<file path="src/rtl/rr_slot_scheduler.sv">
// rtl/rr_slot_scheduler.sv - round-robin owner scheduler for one shared slot among 7 requesters.
// Optional macro RR_NOGAP_EN: hand the slot straight to the next requester on release, with no idle gap.
module rr_slot_scheduler #(
  parameter int MAX_BURST = 16,
  parameter int CNT_W     = 5
) (
  input  logic             clk,
  input  logic             rst,
  input  logic             en,
  input  logic [6:0]       req,
  input  logic             done,
  output logic [2:0]       sel_code,
  output logic [6:0]       grant,
  output logic             busy,
  output logic [CNT_W-1:0] burst_cnt
);

  typedef enum logic {IDLE, BUSY} state_t;

  state_t           state, state_nx;
  logic [2:0]       sel_q, sel_nx;
  logic [2:0]       last_q, last_nx;
  logic [CNT_W-1:0] cnt_q, cnt_nx;
  logic [2:0]       owner;
  logic [3:0]       pick_idle;
  logic             release_now;

  // Returns {found, index}: first set bit of r searching upward from last+1, wrapping 6 -> 0.
  function automatic logic [3:0] rr_pick(input logic [6:0] r, input logic [2:0] last);
    logic [2:0] idx;
    logic [3:0] res;
    res = 4'b0;
    idx = (last >= 3'd6) ? 3'd0 : last + 3'd1;
    for (int i = 0; i < 7; i++) begin
      if (!res[3] && r[idx]) res = {1'b1, idx};
      idx = (idx == 3'd6) ? 3'd0 : idx + 3'd1;
    end
    return res;
  endfunction

  // owner is only meaningful while BUSY; sel_q is then 1..7.
  assign owner       = sel_q - 3'd1;
  assign pick_idle   = rr_pick(req, last_q);
  assign release_now = done || !req[owner] || (cnt_q == CNT_W'(MAX_BURST));

`ifdef RR_NOGAP_EN
  logic [3:0] pick_next;
  assign pick_next = rr_pick(req & ~(7'(1) << owner), owner);
`endif

  always_comb begin
    state_nx = state;
    sel_nx   = sel_q;
    last_nx  = last_q;
    cnt_nx   = cnt_q;
    case (state)
      IDLE: begin
        sel_nx = 3'd0;
        cnt_nx = '0;
        if (en && pick_idle[3]) begin
          state_nx = BUSY;
          sel_nx   = pick_idle[2:0] + 3'd1;
          cnt_nx   = CNT_W'(1);
        end
      end
      BUSY: begin
        if (release_now) begin
          last_nx  = owner;
          state_nx = IDLE;
          sel_nx   = 3'd0;
          cnt_nx   = '0;
`ifdef RR_NOGAP_EN
          if (en && pick_next[3]) begin
            state_nx = BUSY;
            sel_nx   = pick_next[2:0] + 3'd1;
            cnt_nx   = CNT_W'(1);
          end
`endif
        end else if (cnt_q != CNT_W'(MAX_BURST)) begin
          cnt_nx = cnt_q + CNT_W'(1);
        end
      end
      default: state_nx = IDLE;
    endcase
  end

  always_ff @(posedge clk or posedge rst) begin
    if (rst) begin
      state  <= IDLE;
      sel_q  <= 3'd0;
      last_q <= 3'd6;
      cnt_q  <= '0;
    end else begin
      state  <= state_nx;
      sel_q  <= sel_nx;
      last_q <= last_nx;
      cnt_q  <= cnt_nx;
    end
  end

  assign sel_code  = sel_q;
  assign grant     = (sel_q == 3'd0) ? 7'd0 : (7'(1) << owner);
  assign busy      = (state == BUSY);
  assign burst_cnt = cnt_q;

endmodule

</file>
<file path="config.mk">
export PLATFORM = asap7
export DESIGN_NAME = rr_slot_scheduler
export DESIGN_NICKNAME = d
export VERILOG_FILES = /design/src/rtl/rr_slot_scheduler.sv
export SDC_FILE = /design/constraint.sdc
export NUM_CORES = 1
export LEC_CHECK = 0
export ABC_AREA = 1
export BUFFER_PORTS_ARGS = -buffer_cell BUFx2_ASAP7_75t_R
export CORE_MARGIN = 1.2
export CORE_UTILIZATION = 61
export CORNER = TC
export CTS_CLUSTER_SIZE = 40
export DETAILED_ROUTE_END_ITERATION = 8
export GPL_ROUTABILITY_DRIVEN = 0
export PLACE_DENSITY = 0.83
export SLEW_MARGIN = 20
export SYNTH_ARGS = -nofsm -noshare
export SYNTH_HDL_FRONTEND = slang
export SYNTH_SLANG_ARGS = --single-unit
</file>
<file path="constraint.sdc">
# times in ps, capacitances in fF
create_clock -name clk -period 495 [get_ports clk]
set_input_delay 99 -clock clk [delete_from_list [all_inputs] [get_ports clk]]
set_output_delay 99 -clock clk [all_outputs]
set_load 0.5 [all_outputs]
</file>
# Word level (Yosys, flattened, before mapping)
# Cells that the tools add are included.
dict set report op_classes {
  addsub 10
  order_cmp 9
  eq_ne 10
  shifts 1
  mux 41
  bitwise_logic 1
  n_reduce_logical 18
}
# cell count
set op_table {}
lappend op_table {{less-than comparator 3 x 4 -> 1 bit, second input constant} 8}
lappend op_table {{two-way mux 4 bit} 7}
lappend op_table {{two-way mux 3 bit} 9}
lappend op_table {{adder 3 x 1 -> 3 bit, second input constant} 8}
lappend op_table {{binary-select mux 1 bit (select 3 bit)} 8}
lappend op_table {{== test 3 bit, second input constant} 6}
lappend op_table {{two-way mux 1 bit} 11}
lappend op_table {{two-way mux 5 bit} 2}
lappend op_table {{one-hot mux 5 bit (2 select lines)} 1}
lappend op_table {{logical AND 1 bit} 7}
lappend op_table {{logical NOT 1 bit} 7}
lappend op_table {{two-way mux 7 bit} 1}
lappend op_table {{left shift 1 x 3 -> 7 bit, first input constant} 1}
lappend op_table {{one-hot mux 3 bit (2 select lines)} 1}
lappend op_table {{adder 5 x 1 -> 5 bit, second input constant} 1}
lappend op_table {{== test 5 bit, second input constant} 1}
lappend op_table {{inequality test 5 bit, second input constant} 1}
lappend op_table {{>= comparator 3 bit, second input constant} 1}
lappend op_table {{logical NOT 3 bit} 1}
lappend op_table {{inequality test 3 x 1 -> 1 bit, second input constant} 1}
lappend op_table {{subtractor 3 x 1 -> 3 bit, second input constant} 1}
lappend op_table {{logical OR 1 bit} 2}
lappend op_table {{inequality test 2 x 1 -> 1 bit, second input constant} 1}
lappend op_table {{one-hot mux 1 bit (2 select lines)} 1}
lappend op_table {{2 further kinds} 2}
dict set report word_totals {
  register_bits 12
  in_bits 11
  out_inout_bits 16
  wordCells 94
}

# Depth between registers and ports, before layout
# Gate-level depths: netlist (run 1).
dict set report depth {
  ltp_word 26
  mapped_depth 18
  ltp_nobuf 17
}

# Worst setup path before layout (run 1)
# OpenSTA, ideal clock, no wires.
dict set report synth_timing {
  path_type {reg2reg}
  start {register last_q[0]}
  end {register sel_q[1] (netlist: sel_code[1])}
  setup_ps 23.3
  arrival_ps 409.5
  required_time_ps 471.7
  slack_ps 62.3
  stages_incl_launch_ff 15
  n_path_buf 0
  period_less_slack_ps 432.7
  path_cell_list {DFFASRHQNx1 INVx2 NAND2x2 NAND2x2 OAI21x1 NAND2x2 NAND2x1 OAI21x1 OAI21x1 NAND3x2 NOR3x1 AOI21x1 NAND2x2 AND2x4 OAI21x1}
}
dict set report synth_between {
  elab_chain_cells 26
  elab_cells_between_ends 58
  classes_between {add/sub: 8; order compare: 1; eq/ne: 6; mux: 30; reduce/logical: 13}
}
# element line
set synth_rtl {}
lappend synth_rtl {{from (decl)} 22} ;# logic [2:0] last_q, last_nx;
lappend synth_rtl {{from (signal assigned)} 96} ;# last_q <= last_nx;
lappend synth_rtl {{adder 3 x 1 -> 3 bit or >= comparator 3 bit (tied branches)} 33} ;# idx = (last >= 3'd6) ? 3'd0 : last + 3'd1;
lappend synth_rtl {{two-way mux 3 bit *} 33}
lappend synth_rtl {{branches (longest 20 deep; another with adder 3 x 1 -> 3 bit)} n/a}
lappend synth_rtl {{two-way mux 4 bit *} 35} ;# if (!res[3] && r[idx]) res = {1'b1, idx};
lappend synth_rtl {{adder 3 x 1 -> 3 bit or logical AND 1 bit (tied branches)} {62, 60}}
lappend synth_rtl {{two-way mux 3 bit *} 60} ;# if (en && pick_idle[3]) begin
lappend synth_rtl {{one-hot mux 3 bit (2 select lines) *} 56} ;# case (state)
lappend synth_rtl {{to (signal assigned)} 95} ;# sel_q <= sel_nx;
lappend synth_rtl {{to (decl)} 21} ;# logic [2:0] sel_q, sel_nx;
# Every way passes the cells marked *. The select of a mux whose other input is x is not followed.
# A chain may end at the register's enable or synchronous reset.

# Final worst setup path (run 1)
dict set report layout_timing {
  start {register last_q[2]}
  end {register sel_q[1] (netlist: sel_code[1])}
}
# Same word-level chain as after synthesis.

==> out/summary.txt, run 1 <==
CP bufs+invs -> 2
crit-path max cell delay -> 68 ps
Worst Hold Class -> reg2reg
status -> finished, final reports clean
# DRC -> 0
Worst slew margin -> 63.5%
CTS tree -> done
die width -> 10.1 um
unrepaired setup endpoints after global routing -> false
Area Overhead vs Synth -> 8.81%
Final Hold Vio Count -> 0
Post-DP HPWL -> 623 um
number of warnings issued by yosys -> 1
setup_tns -> 0 ps
All-Layer GR Usage -> 9.36%
CP max FO -> 10
Nets -> 374
Netlist cell types -> 36
Top FF cell, synth -> DFFASRHQNx1
maximum number of pins on one net before global-route repair -> 18
number of global-route vias before repair -> 2605
Setup Crit Path Kind -> reg2reg
die area -> 102 um2
Seq/Total Area, Yosys -> 12.5%
Post-Synthesis Cells -> 329
Final Cycle Share -> 96.4%
initial DRC count -> 49
Reg2Reg Depth -> 14
GR Overflow Total -> 0
Async SR Flop Fraction -> 100%
mapped cell area -> 36.4 um2
global-route wire length before repair -> 1220 um
Wirelength per Cell -> 1.78 um
antenna fix cells -> 0
hold-fix buffers at CTS -> 0
Max Freq -> 2100 MHz
H-tree Lvls -> 1
CTS buffer count -> 3
Core Region -> 58.0 um2
row cnt -> 28
CP Cell Sequence -> BUFx3 > INVx11 > NOR2x2 > NOR2x2 > AOI21x1 > NOR2x1 > OAI21x1 > OAI21x1 > NAND3x2 > NOR3x1 > AOI21x1 > NAND2x2 > AND2x4 > OAI21x1
Clk Latency, worst-skew pair -> 42 ps
post-detailed-route count of antenna-violating nets -> 0
Worst EP required -> 521 ps
Pre-Repair DR Iteration Count -> 3
critical path's top delay family -> simple AND/OR/NAND/NOR gates
cts repair resizes -> 0
actual slew at the worst max-slew pin -> 117 ps
Slew Viols, Final -> 0
MaxCap Viol Count -> 0
Syn Area/Cell -> 0.111 um2
flop2flop setup slack -> 18 ps
WHS Endpoint -> burst_cnt[3]
critical path arrival -> 503 ps
Worst Clk Skew -> 3.49 ps
CTS Buffer Depth -> 2
min Tclk post-route -> 477 ps
FF+latch count, synth -> 12
Worst Hold Launch -> burst_cnt[3]
DRT Wirelength -> 742 um
reg-to-reg critical path startpoint -> last_q[2]
Initial Util -> 62.8%
crit path capture type -> register
FF-to-FF End -> sel_code[1]
layout cell share with drive strength beyond 1 -> 22.7%
Worst setup SP type -> register
DR vias/cell -> 6.90
final setup fails -> 0
Root Driver -> BUFx2
CP max-delay cell -> AOI21x1
Die Ht -> 10.1 um
I/O pin count -> 27
worst hold path depth -> 2
Critical Path Most Common Cell -> OAI21x1
via count -> 2885
Core Util, Final -> 68.3%
clock slew at reported path FFs -> 22 ps
port bufs -> 26
CTS sink count -> 12
setup bufs post-CTS -> 0
==> synthesized netlist by cell type (2+ instances only) <==
library cell / number / share of area [%]
AO21x1: 17 / 4.1
XOR2x2: 2 / 0.88
NAND2x2: 12 / 4.8
AND2x4: 3 / 1.2
NAND3x2: 2 / 1.6
AOI21x1: 31 / 9.9
NOR2x2: 7 / 2.8
OR3x1: 2 / 0.48
INVx2: 7 / 1.1
OAI21x1: 31 / 9.9
AND2x2: 2 / 0.48
DFFASRHQNx1: 12 / 13
OAI22x1: 2 / 0.80
NAND3x1: 10 / 4.4
AND3x1: 19 / 4.6
NAND2x1: 37 / 8.9
INVx3: 2 / 0.40
OR4x1: 4 / 1.1
NOR3x1: 7 / 3.1
OA21x2: 7 / 2.0
BUFx12f: 3 / 2.2
NOR2x1: 48 / 12
INVx1: 45 / 5.4
BUFx2: 4 / 0.80
BUFx4f: 2 / 0.64
==> worst reg2reg max path: cells and delay by family, from the launching register on <==
kind	cells	stage delay (ps)
compound gates	5	150
simple gates	7	191
flops	1	56
buf+inv	2	64
==> layout by cell type (no fill, tap or decap), drive strengths merged <==
cell       Yosys  final
AND2           5      5
BUF           11     33
OR4            4      4
XNOR2          1      1
OR5            1      1
OAI22          2      2
TIEHI          1     12
AND3          19     19
OA21           7      7
AND4           1      1
DFFASRHQN     12     12
OR3            2      2
AO21          17     17
OA211          1      1
OAI21         31     31
AOI221         1      1
AOI21         31     31
INV           56     56
NOR2          55     55
NOR3           8      8
NAND2         49     49
XOR2           2      2
NAND3         12     12
==> worst max-delay path by stage <==
stage	from	end	slack, ps	cells past startpoint
final	last_q[2]	sel_code[1]	18	14
after global routing	last_q[2]	sel_code[1]	0.2	14
after CTS	last_q[2]	sel_code[1]	20	14
after detailed placement	last_q[2]	sel_code[1]	21	14
after global placement	last_q[2]	sel_code[1]	28	14
after floorplan	last_q[0]	sel_code[1]	62	14
==> flip-flops by register name, indices dropped and copies added, names as in the netlist <==
register,flops
sel_code,3
last_q,3
burst_cnt,5
busy,1
==> final cells by class <==
cell class,count,area [um2]
fillers,331,18.4
clock buffers,4,0.394
repair buffers,29,2.27
inverters,56,2.81
well taps,56,1.63
flip-flops and latches,12,4.55
tie cells,12,0.525
multi-input cells,249,27.4
==> kinds of logic (layout without fill, tap and decap cells) <==
| kind of cell | Yosys count | after routing | share of synthesized area (%) |
|---|---|---|---|
| AO/OA/AOI/OAI | 90 | 90 | 27.6 |
| flip-flops | 12 | 12 | 12.5 |
| AND/OR/NAND/NOR | 156 | 156 | 46.4 |
| buffers and inverters | 67 | 89 | 12.1 |
| XOR/XNOR | 3 | 3 | 1.32 |
| other | 1 | 12 | 0.120 |
==> through the flow <==
stage,std cells,hold WS [ps],cell area [um2],setup WS [ps]
2_1_floorplan,340,72.2,36.9,62.3
3_3_place_gp,414,74.9,39.2,28.3
3_5_place_dp,414,76.9,39.2,21.0
4_1_cts,418,76.7,39.6,20.3
5_1_grt,418,77.8,39.6,0.212
6_report,418,76.9,39.6,17.9
==> routing by layer <==
| layer | wire (um) | GRT usage, % | part of all wire [%] | up-vias |
|---|---|---|---|---|
| M1 | - | - | - | 1118 |
| M2 | 266 | 21.8 | 36 | 1573 |
| M3 | 378 | 19.7 | 51 | 173 |
| M4 | 82 | 1.81 | 11 | 21 |
| M5 | 16 | 1.55 | 2.2 | 0 |
| M6 | 0 | 0 | 0 | 0 |
| M7 | 0 | 0 | 0 | - |
Power of run 1 is not shown: default switching activity piles up to over one toggle a cycle in this logic, so the estimate is an artifact.
==> inputs of run 2 (changes only) <==
--- a/config.mk
+++ b/config.mk
@@ -7,6 +7,7 @@
 export LEC_CHECK = 0
 export ABC_AREA = 1
 export BUFFER_PORTS_ARGS = -buffer_cell BUFx2_ASAP7_75t_R
+export CORE_ASPECT_RATIO = 0.9
 export CORE_MARGIN = 1.2
 export CORE_UTILIZATION = 61
 export CORNER = TC
==> out/summary.txt, run 2 (synthesis gave the netlist of run 1 again) <==
setup_tns -> 0 ps (unchanged)
I/O pin count -> 27 (unchanged)
M4 WL post-DR -> 83 um (was 82 um)
Worst setup SP type -> register (unchanged)
DRT Wirelength -> 759 um (was 742 um)
row cnt -> 26 (was 28)
final setup fails -> 0 (unchanged)
DR vias/cell -> 6.94 (was 6.90)
Final Hold Vio Count -> 0 (unchanged)
post-detailed-route count of antenna-violating nets -> 0 (unchanged)
Initial Util -> 64.4% (was 62.8%)
# DRC -> 0 (unchanged)
Max Freq -> 2120 MHz (was 2100 MHz)
M3 wire len -> 362 um (was 378 um)
clock slew at reported path FFs -> 20 ps (was 22 ps)
Die Ht -> 9.73 um (was 10.1 um)
die width -> 10.5 um (was 10.1 um)
via count -> 2885 (unchanged)
worst hold path depth -> 2 (unchanged)
M2 Wirelength -> 293 um (was 266 um)
Largest register FFs -> 5 (unchanged)
Root Driver -> BUFx2 (unchanged)
Area Overhead vs Synth -> 8.73% (was 8.81%)
die area -> 103 um2 (was 102 um2)
CTS tree -> done (unchanged)
Worst slew margin -> 65.7% (was 63.5%)
critical path arrival -> 495 ps (was 503 ps)
H-tree Lvls -> 1 (unchanged)
Slew Viols, Final -> 0 (unchanged)
global-route wire length before repair -> 1220 um (unchanged)
most frequent cells in the layout -> NOR2x1, INVx1, NAND2x1 (unchanged)
min Tclk post-route -> 472 ps (was 477 ps)
number of global-route vias before repair -> 2620 (was 2605)
Reg2Reg Depth -> 15 (was 14)
CTS Buffer Depth -> 2 (unchanged)
Pre-Repair DR Iteration Count -> 3 (unchanged)
actual slew at the worst max-slew pin -> 110 ps (was 117 ps)
Place WS -> 18.8 ps (was 21.0 ps)
maximum number of pins on one net before global-route repair -> 18 (unchanged)
status -> finished, final reports clean (unchanged)
GR Overflow Total -> 0 (unchanged)
antenna fix cells -> 0 (unchanged)
Core Region -> 56.5 um2 (was 58.0 um2)
Final Cycle Share -> 95.4% (was 96.4%)
setup ws final -> 23.0 ps (was 17.9 ps)
FF-to-FF End -> sel_code[1] (unchanged)
Post-DP HPWL -> 630 um (was 623 um)
Nets -> 377 (was 374)
commonest non-fill, non-tap cell in the layout -> NOR2x1 (unchanged)
fillers -> 329 (was 331)
unrepaired setup endpoints after global routing -> false (unchanged)
Worst Hold Class -> reg2reg (unchanged)
All-Layer GR Usage -> 9.02% (was 9.36%)
flop2flop setup slack -> 23 ps (was 18 ps)
port bufs -> 26 (unchanged)
Worst EP required -> 518 ps (was 521 ps)
Clk Latency, worst-skew pair -> 40 ps (was 42 ps)
Worst Hold Launch -> burst_cnt[3] (unchanged)
Worst Clk Skew -> 2.61 ps (was 3.49 ps)
CTS buffer count -> 3 (unchanged)
reg-to-reg critical path startpoint -> last_q[0] (was last_q[2])
WHS -> 76.8 ps (was 76.9 ps)
initial DRC count -> 54 (was 49)
WHS Endpoint -> burst_cnt[3] (unchanged)
Setup Crit Path Kind -> reg2reg (unchanged)
Core Util, Final -> 70.1% (was 68.3%)
layout cell share with drive strength beyond 1 -> 23.1% (was 22.7%)
MaxCap Viol Count -> 0 (unchanged)
CTS sink count -> 12 (unchanged)
crit path capture type -> register (unchanged)
Wirelength per Cell -> 1.82 um (was 1.78 um)
CP max FO -> 13 (was 10)
==> run 2: changes by cell type in the layout (fill, tap and decap cells not counted), sizes merged <==
cell	change
BUF	+2
==> run 2: worst max-delay path: stages, from the launching register on <==
cell and delay [ps]:
DFFASRHQNx1 57, BUFx3 40, INVx2 30, NAND2x2 18, NAND2x2 32, OAI21x1 46, NAND2x2 27, NAND2x1 13
OAI21x1 17, OAI21x1 29, NAND3x2 39, NOR3x1 21, AOI21x1 23, NAND2x2 18, AND2x4 22, OAI21x1 10
==> run 2: per-layer routing <==
layer	GRT usage (%)	up-vias	part of all wire, %
M7	0	-	0
M6	0	0	0
M5	1.72	0	2.6
M4	2.29	22	11
M3	17.2	168	48
M2	22.3	1572	39
M1	-	1123	-
==> run 2: repair_timing <==
action / in CTS / in global routing
gates resized for setup: 0 / 0
hold buffers: 0 / 0
setup buffers: 0 / 3
endpoints found under the setup margin: 0 / 1
==> run 2: final cells by class <==
type                    instances  area, um2  area share, %
well taps                      52       1.52           3.83
multi-input cells             249       27.4           69.3
flip-flops and latches         12       4.55           11.5
inverters                      56       2.81           7.11
repair buffers                 32       2.54           6.41
clock buffers                   3      0.219          0.553
tie cells                      12      0.525           1.33
==> run 2: worst max-delay path by stage <==
| stage | startpoint | endpoint |
|---|---|---|
| after floorplan | last_q[0] | sel_code[1] |
| after global placement | last_q[2] | sel_code[1] |
| after detailed placement | last_q[2] | sel_code[1] |
| after CTS | last_q[2] | sel_code[1] |
| after global routing | last_q[0] | sel_code[1] |
| final | last_q[0] | sel_code[1] |
==> run 2: stage by stage <==
step | std cells | cell area [um2]
2_1_floorplan | 340 | 36.9
3_3_place_gp | 410 | 39.0
3_5_place_dp | 410 | 39.0
4_1_cts | 413 | 39.2
5_1_grt | 416 | 39.6
6_report | 416 | 39.6
Power of run 2 is left out for the same reason.
